===== config.mk =====
export PLATFORM = asap7
export DESIGN_NAME = instr_encoder
export DESIGN_NICKNAME = d
export VERILOG_FILES = /design/src/rtl/instr_pkg.sv /design/src/rtl/instr_format.sv /design/src/rtl/instr_encoder.sv
export SDC_FILE = /design/constraint.sdc
export NUM_CORES = 1
export LEC_CHECK = 0
export ABC_AREA = 1
export BUFFER_PORTS_ARGS = -buffer_cell BUFx2_ASAP7_75t_R
export CORE_MARGIN = 1.2
export CORE_UTILIZATION = 50
export CORNER = BC
export DETAILED_ROUTE_END_ITERATION = 8
export PLACE_DENSITY_LB_ADDON = 0.05
export SKIP_CTS_REPAIR_TIMING = 1
export SYNTH_ARGS = -nofsm -noshare
export SYNTH_HDL_FRONTEND = slang
export SYNTH_SLANG_ARGS = --single-unit
export TNS_END_PERCENT = 5

===== constraint.sdc =====
# times in ps, capacitances in fF
create_clock -name clk -period 220 [get_ports clk]
set_clock_uncertainty 15 [all_clocks]
set_input_delay 11 -clock clk [delete_from_list [all_inputs] [get_ports clk]]
set_output_delay 11 -clock clk [all_outputs]
set_load 3 [all_outputs]

===== src/rtl/instr_pkg.sv =====
// Shared definitions for the LEGv8 instruction encoder and the main decoder:
// instruction kinds, opcode constants, instruction formats, field positions
// and the D-format immediate range helper.
package instr_pkg;

    // Symbolic instruction kinds as presented on in_kind
    typedef enum logic [2:0] {
        K_ADD  = 3'd0,
        K_SUB  = 3'd1,
        K_AND  = 3'd2,
        K_ORR  = 3'd3,
        K_LDUR = 3'd4,
        K_STUR = 3'd5,
        K_CBZ  = 3'd6,
        K_MOVZ = 3'd7
    } kind_e;

    // Machine-word layout families
    typedef enum logic [1:0] {
        FMT_R  = 2'd0,
        FMT_D  = 2'd1,
        FMT_CB = 2'd2,
        FMT_IW = 2'd3
    } fmt_e;

    localparam logic [10:0] OP_ADD  = 11'b10001011000;
    localparam logic [10:0] OP_SUB  = 11'b11001011000;
    localparam logic [10:0] OP_AND  = 11'b10001010000;
    localparam logic [10:0] OP_ORR  = 11'b10101010000;
    localparam logic [10:0] OP_LDUR = 11'b11111000010;
    localparam logic [10:0] OP_STUR = 11'b11111000000;
    localparam logic [7:0]  OP_CBZ  = 8'b10110100;
    localparam logic [8:0]  OP_MOVZ = 9'b110100101;

    // Least-significant bit of each field inside the 32-bit word
    localparam int OPC11_LSB = 21;  // R and D opcodes
    localparam int OPC8_LSB  = 24;  // CB opcode
    localparam int OPC9_LSB  = 23;  // IW opcode
    localparam int RM_LSB    = 16;
    localparam int DIMM_LSB  = 12;
    localparam int CBIMM_LSB = 5;
    localparam int IWIMM_LSB = 5;
    localparam int HW_LSB    = 21;
    localparam int RN_LSB    = 5;
    localparam int RD_LSB    = 0;

    // Map a kind onto its word layout
    function automatic fmt_e kind_fmt(input kind_e kind);
        fmt_e f;
        case (kind)
            K_ADD, K_SUB, K_AND, K_ORR: f = FMT_R;
            K_LDUR, K_STUR:             f = FMT_D;
            K_CBZ:                      f = FMT_CB;
            K_MOVZ:                     f = FMT_IW;
            default:                    f = FMT_R;
        endcase
        return f;
    endfunction

    // A 19-bit value fits the 9-bit signed D offset when bits 18:8 are a sign extension
    function automatic logic d_imm_in_range(input logic [18:0] imm);
        return (&imm[18:8]) | (~|imm[18:8]);
    endfunction

endpackage


===== src/rtl/instr_format.sv =====
// Purely combinational field packer: kind + register/immediate fields ->
// 32-bit LEGv8 word plus a flag for an out-of-range immediate.
// Ports: kind/rd/rn/rm/imm/hw in, word/range_err out.
module instr_format
    import instr_pkg::*;
(
    input  logic [2:0]  kind,
    input  logic [4:0]  rd,
    input  logic [4:0]  rn,
    input  logic [4:0]  rm,
    input  logic [18:0] imm,
    input  logic [1:0]  hw,
    output logic [31:0] word,
    output logic        range_err
);

    kind_e kind_s;
    assign kind_s = kind_e'(kind);

    // Opcode and format-specific field placement
    always_comb begin
        word      = 32'd0;
        range_err = 1'b0;
        // Rd / Rt always occupies bits 4:0
        word[RD_LSB +: 5] = rd;
        case (kind_s)
            K_ADD:   word[OPC11_LSB +: 11] = OP_ADD;
            K_SUB:   word[OPC11_LSB +: 11] = OP_SUB;
            K_AND:   word[OPC11_LSB +: 11] = OP_AND;
            K_ORR:   word[OPC11_LSB +: 11] = OP_ORR;
            K_LDUR:  word[OPC11_LSB +: 11] = OP_LDUR;
            K_STUR:  word[OPC11_LSB +: 11] = OP_STUR;
            K_CBZ:   word[OPC8_LSB  +: 8]  = OP_CBZ;
            K_MOVZ:  word[OPC9_LSB  +: 9]  = OP_MOVZ;
            default: word[OPC11_LSB +: 11] = 11'd0;
        endcase
        case (kind_fmt(kind_s))
            FMT_R: begin
                word[RM_LSB +: 5] = rm;
                word[RN_LSB +: 5] = rn;
            end
            FMT_D: begin
                word[DIMM_LSB +: 9] = imm[8:0];
                word[RN_LSB +: 5]   = rn;
                range_err           = ~d_imm_in_range(imm);
            end
            FMT_CB: begin
                word[CBIMM_LSB +: 19] = imm;
            end
            FMT_IW: begin
                word[HW_LSB +: 2]     = hw;
                word[IWIMM_LSB +: 16] = imm[15:0];
                range_err             = |imm[18:16];
            end
            default: begin
                range_err = 1'b1;
            end
        endcase
    end

endmodule


===== src/rtl/instr_encoder.sv =====
// Symbolic-request to LEGv8 machine-word encoder feeding an instruction
// memory write port. One registered output stage with valid/ready on both
// sides, a slot counter that stops after DEPTH words, and immediate range
// rejection with a saturating error counter.
// Ports: clk, reset (sync, active-high), start (restart at BASE_ADDR),
//        in_valid/in_ready + in_kind/in_rd/in_rn/in_rm/in_imm/in_hw request,
//        out_valid/out_ready + out_addr/out_word result,
//        full, err (one-cycle reject pulse), err_count.
module instr_encoder
    import instr_pkg::*;
#(
    parameter int          DEPTH     = 64,
    parameter logic [31:0] BASE_ADDR = 32'h0,
    parameter int          ADDR_W    = 32
) (
    input  logic              clk,
    input  logic              reset,
    input  logic              start,
    input  logic              in_valid,
    output logic              in_ready,
    input  logic [2:0]        in_kind,
    input  logic [4:0]        in_rd,
    input  logic [4:0]        in_rn,
    input  logic [4:0]        in_rm,
    input  logic [18:0]       in_imm,
    input  logic [1:0]        in_hw,
    output logic              out_valid,
    input  logic              out_ready,
    output logic [ADDR_W-1:0] out_addr,
    output logic [31:0]       out_word,
    output logic              full,
    output logic              err,
    output logic [7:0]        err_count
);

    localparam int                SLOT_W = $clog2(DEPTH + 1);
    localparam logic [ADDR_W-1:0] BASE_A = ADDR_W'(BASE_ADDR);

    logic [SLOT_W-1:0] slot_r;
    logic [SLOT_W-1:0] slot_next_s;
    logic [ADDR_W-1:0] slot_addr_s;
    logic [31:0]       word_s;
    logic              range_err_s;
    logic              accept_s;
    logic              load_s;

    instr_format u_format (
        .kind      (in_kind),
        .rd        (in_rd),
        .rn        (in_rn),
        .rm        (in_rm),
        .imm       (in_imm),
        .hw        (in_hw),
        .word      (word_s),
        .range_err (range_err_s)
    );

    // A free output slot exists when the register is empty or draining this cycle
    assign in_ready    = ~reset & ~start & ~full & (~out_valid | out_ready);
    assign accept_s    = in_valid & in_ready;
    assign load_s      = accept_s & ~range_err_s;
    assign slot_next_s = slot_r + SLOT_W'(1);
    assign slot_addr_s = BASE_A + (ADDR_W'(slot_r) << 2);

    // Output register, slot counter and full flag
    always_ff @(posedge clk) begin
        if (reset) begin
            out_valid <= 1'b0;
            out_addr  <= BASE_A;
            out_word  <= 32'd0;
            slot_r    <= '0;
            full      <= 1'b0;
        end else if (start) begin
            out_valid <= 1'b0;
            slot_r    <= '0;
            full      <= 1'b0;
        end else if (load_s) begin
            // Also covers drain-and-refill in the same edge
            out_valid <= 1'b1;
            out_addr  <= slot_addr_s;
            out_word  <= word_s;
            slot_r    <= slot_next_s;
            full      <= (slot_next_s == SLOT_W'(DEPTH));
        end else if (out_ready) begin
            out_valid <= 1'b0;
        end else begin
            out_valid <= out_valid;
        end
    end

    // Reject pulse and saturating reject counter; start leaves the count alone
    always_ff @(posedge clk) begin
        if (reset) begin
            err       <= 1'b0;
            err_count <= 8'd0;
        end else if (start) begin
            err       <= 1'b0;
        end else begin
            err <= accept_s & range_err_s;
            if (accept_s && range_err_s && (err_count != 8'hFF)) begin
                err_count <= err_count + 8'd1;
            end else begin
                err_count <= err_count;
            end
        end
    end

endmodule


==> results of run 1 <==
==> per-layer routing <==
layer / vias up / global-route usage (%) / part of all wire (%)
M1: 1633 / - / -
M2: 1923 / 16.4 / 37
M3: 195 / 14.2 / 45
M4: 62 / 4.69 / 12
M5: 0 / 3.40 / 5.2
M6: 0 / 0 / 0
M7: - / 0 / 0
==> power breakdown <==
part	switching, W	total, W	leakage, nW	internal (W)
Sequential	0.00000791	0.000412	9.37	0.000404
Clock	0.000157	0.000297	1.16	0.000140
Combinational	0.000108	0.000196	27.8	0.0000885
==> layout make-up <==
type | instances | area (um2)
fillers | 539 | 29.3
multi-input cells | 224 | 25.7
flip-flops and latches | 57 | 16.6
repair buffers | 214 | 16.0
inverters | 71 | 3.21
well taps | 72 | 2.10
clock buffers | 13 | 1.31
tie cells | 25 | 1.09
clock inverters | 3 | 0.248
==> metrics by stage <==
stage          utilization [%]  setup slack, ps
2_1_floorplan                -             14.8
3_3_place_gp              59.5             16.7
3_5_place_dp              59.5             14.3
4_1_cts                   61.1             14.7
5_1_grt                   69.3             5.54
6_report                  69.3             11.4
==> kinds of logic (layout without fill, tap and decap cells) <==
group,after synthesis,after routing,share of synthesized area (%)
buffers and inverters,113,301,13.9
AND/OR/NAND/NOR,98,98,20.9
XOR/XNOR,9,9,2.94
other,1,25,0.0890
flip-flops,57,57,33.8
AO/OA/AOI/OAI,117,117,28.4
==> sequential cells by signal, summed over array words and instances (netlist names) <==
signal	cells
out_word	32
err_count	8
out_addr	7
slot_r	7
err	1
full	1
out_valid	1
==> synthesized netlist by cell type <==
cell type,number,area (um2)
AND2x2,5,0.437
AND3x1,11,0.962
AND3x4,1,0.204
AND4x1,1,0.102
AND4x2,1,0.117
AO21x1,12,1.05
AO22x1,11,1.44
AO32x1,1,0.117
AOI211x1,8,1.40
AOI21x1,45,5.25
AOI221x1,1,0.204
BUFx12f,1,0.262
BUFx2,32,2.33
BUFx3,5,0.437
BUFx6f,4,0.583
DFFHQNx1,57,16.6
INVx1,64,2.80
INVx2,7,0.408
NAND2x1,28,2.45
NAND2x2,9,1.31
NAND3x1,9,1.44
NOR2x1,26,2.27
NOR2x2,2,0.292
NOR3x1,3,0.481
OA21x2,4,0.408
OAI21x1,35,4.08
OR2x2,1,0.0875
OR4x1,1,0.102
TIELOx1,1,0.0437
XOR2x2,9,1.44
==> worst max-delay path: cells and delay by family (launching register included) <==
family / cells / cell delay, ps
and+or+nand+nor: 3 / 92
DFF: 1 / 41
buffers and inverters: 2 / 32
AOI/OAI and AO/OA: 2 / 20
==> final timing paths <==
path / from / end / slack, ps
max: out_valid$_SDFFE_PP0P_ / out_word[23]$_SDFFE_PP0P_ / 11
min: in_rn[0] / out_word[5]$_SDFFE_PP0P_ / 2
min reg2reg: out_word[21]$_SDFFE_PP0P_ / out_word[21]$_SDFFE_PP0P_ / 21
max reg2reg: out_valid$_SDFFE_PP0P_ / out_word[23]$_SDFFE_PP0P_ / 11
==> results.json, run 1 <==
{
  "crit_fanout": 5,
  "outcome": "finished clean",
  "m2Wirelength_um": 382,
  "slew_headroom_pct": 73.3,
  "dieArea_um2": 152,
  "area_growth_pct": 34.7,
  "rows": 36,
  "min_period_over_period_pct": 94.8,
  "ys_ff_latch": 57,
  "period_minus_slack_ps": 209,
  "overflow": 0,
  "start_kind": "register",
  "hold_depth": 6,
  "drc": 0,
  "netlist_instances": 395,
  "design_area_um2": 66.2,
  "drive_gt1_share_pct": 44.3,
  "path_clk_slew_ps": 23,
  "vias_per_cell": 5.62,
  "clkLatencyLatePin_ps": 45,
  "avgSynthCellArea_um2": 0.124,
  "clock.fmax_mhz": 4790,
  "cts_tree": "done",
  "mappedNetlistArea_um2": 49.1,
  "clkSinkCount": 57,
  "final_antenna_net_count": 0,
  "first_pass_iters": 3,
  "finalSetupViolCount": 0,
  "initial_core_util_pct": 51.4,
  "cts_inserted_buffers": 9,
  "totalWireLength_mm": 1.03,
  "num-nets-final": 646,
  "finalMaxSlewViolations": 0,
  "root_buffer": "BUFx2",
  "vias": 3813,
  "antenna_cells": 0,
  "wl_m4_um": 128,
  "track_usage_pct": 7.84,
  "place_area_um2": 56.8,
  "cp_slowest_cell": "DFFHQNx1",
  "hold_ws_ps": 1.65,
  "die_y_um": 12.3,
  "finalHoldViolations": 0,
  "dp.cells": 556,
  "grt_max_degree": 30,
  "power.total_w": 0.000905,
  "grt_pass1_vias": 3458,
  "rsz0062_at_grt": "no",
  "p_leak_nw": 38.3,
  "port-buffer-count": 94,
  "vdd_drop_max_uv": 4580,
  "yosysUniqueCellTypes": 30,
  "worstHoldPathType": "input pin to register",
  "cap_violations": 0,
  "path_cells": "OR2x2 > AND4x2 > AND4x1 > OAI21x1 > BUFx2 > AOI21x1 > BUFx2",
  "wl_per_cell_um": 1.52,
  "fp.coreArea_um2": 95.5,
  "ios": 120,
  "cts_max_level": 3,
  "crit_type": "register to register",
  "tns_ps": 0,
  "end_kind": "register",
  "final_cell_mix": "BUFx2, INVx1, DFFHQNx1, AOI21x1, OAI21x1",
  "cts.path.max_buffers": 2,
  "drtIter0Drc": 27,
  "critPathMaxStageDelay_ps": 41,
  "worstMarginPinSlew_ps": 85.5,
  "yosysWarnings": 1,
  "crit_arrival_ps": 231,
  "chipWidth_um": 12.3,
  "ys_seq_area_share_pct": 33.8,
  "wl_m3_um": 467,
  "gp_congestion": 0.521,
  "dp_hpwl_um": 780,
  "grt_pass1_wl_mm": 1.54,
  "final_cell_count_no_fill": 679,
  "crit_required_ps": 242,
  "worst_r2r_path_depth": 7,
  "final_common_cell": "BUFx2",
  "power_density_mw_per_mm2": 13700,
  "cp_common_cell": "BUFx2"
}
Power figures use the tool's default switching activity.
==> inputs of run 2 (changes only) <==
--- a/config.mk
+++ b/config.mk
@@ -8,9 +8,10 @@
 export ABC_AREA = 1
 export BUFFER_PORTS_ARGS = -buffer_cell BUFx2_ASAP7_75t_R
 export CORE_MARGIN = 1.2
-export CORE_UTILIZATION = 50
+export CORE_UTILIZATION = 53
 export CORNER = BC
 export DETAILED_ROUTE_END_ITERATION = 8
+export GPL_ROUTABILITY_DRIVEN = 0
 export PLACE_DENSITY_LB_ADDON = 0.05
 export SKIP_CTS_REPAIR_TIMING = 1
 export SYNTH_ARGS = -nofsm -noshare
==> results.json, run 2 (same netlist as run 1, synthesis figures left out) <==
{
  "outcome": "finished clean",
  "p_switching_w": 0.000252,
  "vdd_drop_max_uv": 4440,
  "end_kind": "register",
  "cpLargestDelayFamily": "simple AND/OR/NAND/NOR gates",
  "grt_max_degree": 28,
  "r2r_slack_ps": 11,
  "vias": 3951,
  "period_minus_slack_ps": 209,
  "dp_hpwl_um": 798,
  "grt_pass1_vias": 3452,
  "grt_pass1_wl_mm": 1.59,
  "seq_area_um2": 16.6,
  "crit_arrival_ps": 237,
  "rows": 35,
  "p_leak_nw": 37.6,
  "antenna_cells": 0,
  "worst_r2r_path_depth": 8,
  "fp.coreArea_um2": 90.3,
  "initial_core_util_pct": 54.4,
  "slew_headroom_pct": 73.0,
  "worstSetupStartpoint": "out_valid$_SDFFE_PP0P_",
  "power.total_w": 0.000838,
  "swShare_pct": 30.1,
  "tns_ps": 0,
  "pwr-share-seq_pct": 49.3,
  "drc": 0,
  "drive_gt1_share_pct": 43.8,
  "chipWidth_um": 12.0,
  "totalWireLength_mm": 1.08,
  "crit_fanout": 27,
  "crit_type": "register to register",
  "worstHoldPathType": "input pin to register",
  "p_int_w": 0.000586,
  "largest_reg_flops": 32,
  "fillers": 486,
  "port-buffer-count": 94,
  "critPathMaxStageDelay_ps": 40,
  "clock.fmax_mhz": 4780,
  "cap_violations": 0,
  "clkPwrFrac_pct": 27.1,
  "final_antenna_net_count": 0,
  "finalMaxSlewViolations": 0,
  "start_kind": "register",
  "wl_m4_um": 115,
  "cts_tree": "done",
  "multi_input_area_um2": 25.7,
  "finalSetupViolCount": 0,
  "num-nets-final": 642,
  "path_clk_slew_ps": 21,
  "clkSinkCount": 57,
  "root_buffer": "BUFx2",
  "vias_per_cell": 5.89,
  "cts.path.max_buffers": 2,
  "path_cells": "OR2x2 > AND4x2 > NAND2x2 > BUFx6f > OAI21x1 > BUFx2 > AOI21x1 > BUFx2",
  "cp_slowest_cell": "DFFHQNx1",
  "ios": 120,
  "r2r-start": "out_valid$_SDFFE_PP0P_",
  "crit_cells": 8,
  "cts_max_level": 3,
  "die_y_um": 12.0,
  "track_usage_pct": 8.30,
  "cp_common_cell": "BUFx2",
  "dieArea_um2": 145,
  "drtIter0Drc": 86,
  "area_growth_pct": 33.1,
  "worstMarginPinSlew_ps": 86.3,
  "cts_inserted_buffers": 9,
  "clkLatencyLatePin_ps": 44,
  "crit_end": "out_word[1]$_SDFFE_PP0P_",
  "wl_m3_um": 538,
  "reg.largest.list": "out_word: 32 flops, err_count: 8 flops",
  "crit_buf_inv": 3,
  "overflow": 0,
  "r2r_end": "out_word[1]$_SDFFE_PP0P_",
  "final_cell_mix": "BUFx2, INVx1, DFFHQNx1, AOI21x1, OAI21x1",
  "power_density_mw_per_mm2": 12800,
  "largest-register": "out_word",
  "finalHoldViolations": 0,
  "rsz0062_at_grt": "no",
  "final_common_cell": "BUFx2",
  "min_period_over_period_pct": 95.1,
  "crit_required_ps": 247,
  "p_comb_share_pct": 23.6,
  "m2Wirelength_um": 377,
  "wl_per_cell_um": 1.61,
  "first_pass_iters": 3
}
==> run 2: area by class of cell <==
cell class	instances	share of cell area, %
inverters	71	4.90
tie cells	25	1.67
repair buffers	210	24.0
clock buffers	14	1.69
multi-input cells	224	39.2
flip-flops and latches	57	25.4
well taps	70	3.12
==> run 2: stage by stage <==
stage | hold slack, ps | instance area, um2 | util [%] | cells | worst slack [ps]
after floorplan | -1.24 | 50.2 | - | 419 | 14.8
after global placement | 11.6 | 56.7 | 62.7 | 552 | 17.7
after detailed placement | 11.9 | 56.7 | 62.7 | 552 | 15.0
after CTS | -37.4 | 57.8 | 64.0 | 566 | 13.9
after global routing | 0.231 | 65.4 | 72.4 | 671 | 7.24
final | 2.58 | 65.4 | 72.4 | 671 | 10.7
==> run 2: worst min-delay path: stages <==
cell	delay (ps)
BUFx2	11
AND4x2	18
INVx2	10
AOI21x1	20
==> run 2: routing by layer <==
layer	GRT usage [%]	share of wire, %
M2	17.4	35
M3	15.7	50
M4	4.62	11
M5	3.04	4.6
M6	0	0
M7	0	0
==> run 2: worst min path at each step <==
stage,startpoint,endpoint,slack (ps),cells past startpoint
floorplan,in_rd[0],out_word[0]$_SDFFE_PP0P_,-1,2
global placement,in_rd[3],out_word[3]$_SDFFE_PP0P_,12,3
detailed placement,in_rd[1],out_word[1]$_SDFFE_PP0P_,12,3
CTS,in_rd[3],out_word[3]$_SDFFE_PP0P_,-37,3
global route,in_kind[1],out_word[26]$_SDFFE_PP0P_,0.2,5
finish,in_valid,err$_SDFF_PP0_,3,4
==> run 2: power by group through the flow <==
stage,sequential [W],combinational [W],clock (W)
2_1_floorplan,0.000427,0.000121,0
3_3_place_gp,0.000428,0.000154,0
3_5_place_dp,0.000428,0.000154,0
4_1_cts,0.000413,0.000155,0.000230
5_1_grt,0.000413,0.000206,0.000242
6_report,0.000413,0.000198,0.000227
==> inputs of run 3 (changes only) <==
--- a/config.mk
+++ b/config.mk
@@ -10,6 +10,7 @@
 export CORE_MARGIN = 1.2
 export CORE_UTILIZATION = 53
 export CORNER = BC
+export CTS_CLUSTER_SIZE = 14
 export DETAILED_ROUTE_END_ITERATION = 8
 export GPL_ROUTABILITY_DRIVEN = 0
 export PLACE_DENSITY_LB_ADDON = 0.05
==> constraint.sdc (replaced) <==
# times in ps, capacitances in fF
create_clock -name clk -period 220 [get_ports clk]
set_clock_uncertainty 15 [all_clocks]
set_input_delay 0 -clock clk [delete_from_list [all_inputs] [get_ports clk]]
set_output_delay 0 -clock clk [all_outputs]
set_load 3 [all_outputs]
==> results.json, run 3 (same netlist as run 1, synthesis figures left out) <==
{
  "finalHoldViolations": 13,
  "swShare_pct": 26.6,
  "hp-start": "in_rd[4]",
  "track_usage_pct": 8.21,
  "worstHoldPathType": "input pin to register",
  "end_kind": "register",
  "cts_inserted_buffers": 9,
  "die_y_um": 12.0,
  "worst_r2r_path_depth": 8,
  "rows": 35,
  "min_period_over_period_pct": 96.2,
  "final_common_cell": "BUFx2",
  "grt_pass1_wl_mm": 1.57,
  "path_clk_slew_ps": 25,
  "p_comb_share_pct": 18.6,
  "rsz0062_at_grt": "no",
  "slew_headroom_pct": 74.8,
  "crit_fanout": 20,
  "dieArea_um2": 145,
  "drc": 0,
  "cts_max_level": 3,
  "dp_hpwl_um": 780,
  "clkSinkCount": 57,
  "r2r_end": "out_word[7]$_SDFFE_PP0P_",
  "r2r_slack_ps": 8,
  "clock.fmax_mhz": 4720,
  "totalWireLength_mm": 1.10,
  "dp.cells": 555,
  "vias_per_cell": 5.86,
  "area_growth_pct": 38.3,
  "hold_ws_ps": -25.5,
  "cts_tree": "done",
  "crit_required_ps": 251,
  "p_switching_w": 0.000289,
  "chipWidth_um": 12.0,
  "drtIter0Drc": 48,
  "port-buffer-count": 94,
  "clkPwrFrac_pct": 43.5,
  "ios": 120,
  "finalSetupViolCount": 0,
  "wl_per_cell_um": 1.59,
  "initial_core_util_pct": 54.4,
  "overflow": 0,
  "pwr-share-seq_pct": 37.9,
  "fillers": 455,
  "start_kind": "register",
  "vias": 4034,
  "drive_gt1_share_pct": 45.3,
  "cap_violations": 0,
  "crit_arrival_ps": 243,
  "period_minus_slack_ps": 212,
  "grt_max_degree": 25,
  "worstSetupStartpoint": "out_valid$_SDFFE_PP0P_",
  "hold_depth": 5,
  "worstMarginPinSlew_ps": 80.5,
  "largest_reg_flops": 32,
  "final_antenna_net_count": 0,
  "final_cell_count_no_fill": 688,
  "violations": "hold timing",
  "r2r-start": "out_valid$_SDFFE_PP0P_",
  "outcome": "finished, violations left",
  "power_density_mw_per_mm2": 16000,
  "crit_type": "register to register",
  "fp.coreArea_um2": 90.3,
  "largest-register": "out_word",
  "cts.path.max_buffers": 2,
  "num-nets-final": 657,
  "vdd_drop_max_uv": 7090,
  "clkLatencyLatePin_ps": 46,
  "post-route-util_pct": 75.2,
  "antenna_cells": 0,
  "p_leak_nw": 40.0,
  "min_to": "out_word[4]$_SDFFE_PP0P_",
  "seq_area_um2": 16.6,
  "multi_input_area_um2": 25.7,
  "finalMaxSlewViolations": 0,
  "root_buffer": "BUFx2",
  "p_int_w": 0.000798,
  "first_pass_iters": 2,
  "final_cell_mix": "BUFx2, INVx1, DFFHQNx1, AOI21x1, OAI21x1",
  "tns_ps": 0,
  "reg.largest.list": "out_word: 32 flops, err_count: 8 flops",
  "grt_pass1_vias": 3415
}
## run 3: changes by cell type in the layout (fill, tap and decap cells not counted), sizes merged
cell,previous run,this run
INV,71,73
BUF,224,239
## run 3: power by group through the flow
stage                     registers (W)  clock network [W]  logic (W)
final                          0.000412           0.000473   0.000202
after global routing           0.000413           0.000490   0.000211
after CTS                      0.000412           0.000475   0.000155
after detailed placement       0.000428                  0   0.000154
after global placement         0.000428                  0   0.000154
after floorplan                0.000427                  0   0.000121
## run 3: cell type report
type,instances,area share [%]
well taps,70,3.00
tie cells,25,1.61
clock inverters,2,0.257
repair buffers,225,24.6
clock buffers,14,3.58
flip-flops and latches,57,24.5
inverters,71,4.72
multi-input cells,224,37.8
## run 3: per-layer routing
| metal | track usage, % | wire, um |
|---|---|---|
| M2 | 17.2 | 375 |
| M3 | 15.0 | 537 |
| M4 | 4.65 | 128 |
| M5 | 3.68 | 55 |
| M6 | 0 | 0 |
| M7 | 0 | 0 |
## run 3: how the worst max path moves through the flow
stage	to	slack (ps)	cells after the start
floorplan	err_count[0]$_SDFFE_PP0P_	15	7
global placement	err_count[1]$_SDFFE_PP0P_	22	7
detailed placement	err_count[2]$_SDFFE_PP0P_	19	7
CTS	err_count[2]$_SDFFE_PP0P_	15	6
global route	out_word[6]$_SDFFE_PP0P_	0.5	8
finish	out_word[7]$_SDFFE_PP0P_	8	8
## run 3: metrics by stage
step	total power, W	worst slack [ps]	area (um2)
after floorplan	0.000549	14.8	50.2
after global placement	0.000582	22.4	56.8
after detailed placement	0.000582	18.9	56.8
after CTS	0.00104	14.9	59.4
after global routing	0.00111	0.471	68.0
final	0.00109	8.34	68.0
## run 3: worst max-delay path, cell delays in order, from the launching register on
cell and delay (ps):
DFFHQNx1 42, OR2x2 19, AND4x2 34, NAND2x2 19, BUFx6f 25, OAI21x1 13, BUFx2 15, AOI21x1 6
BUFx2 15
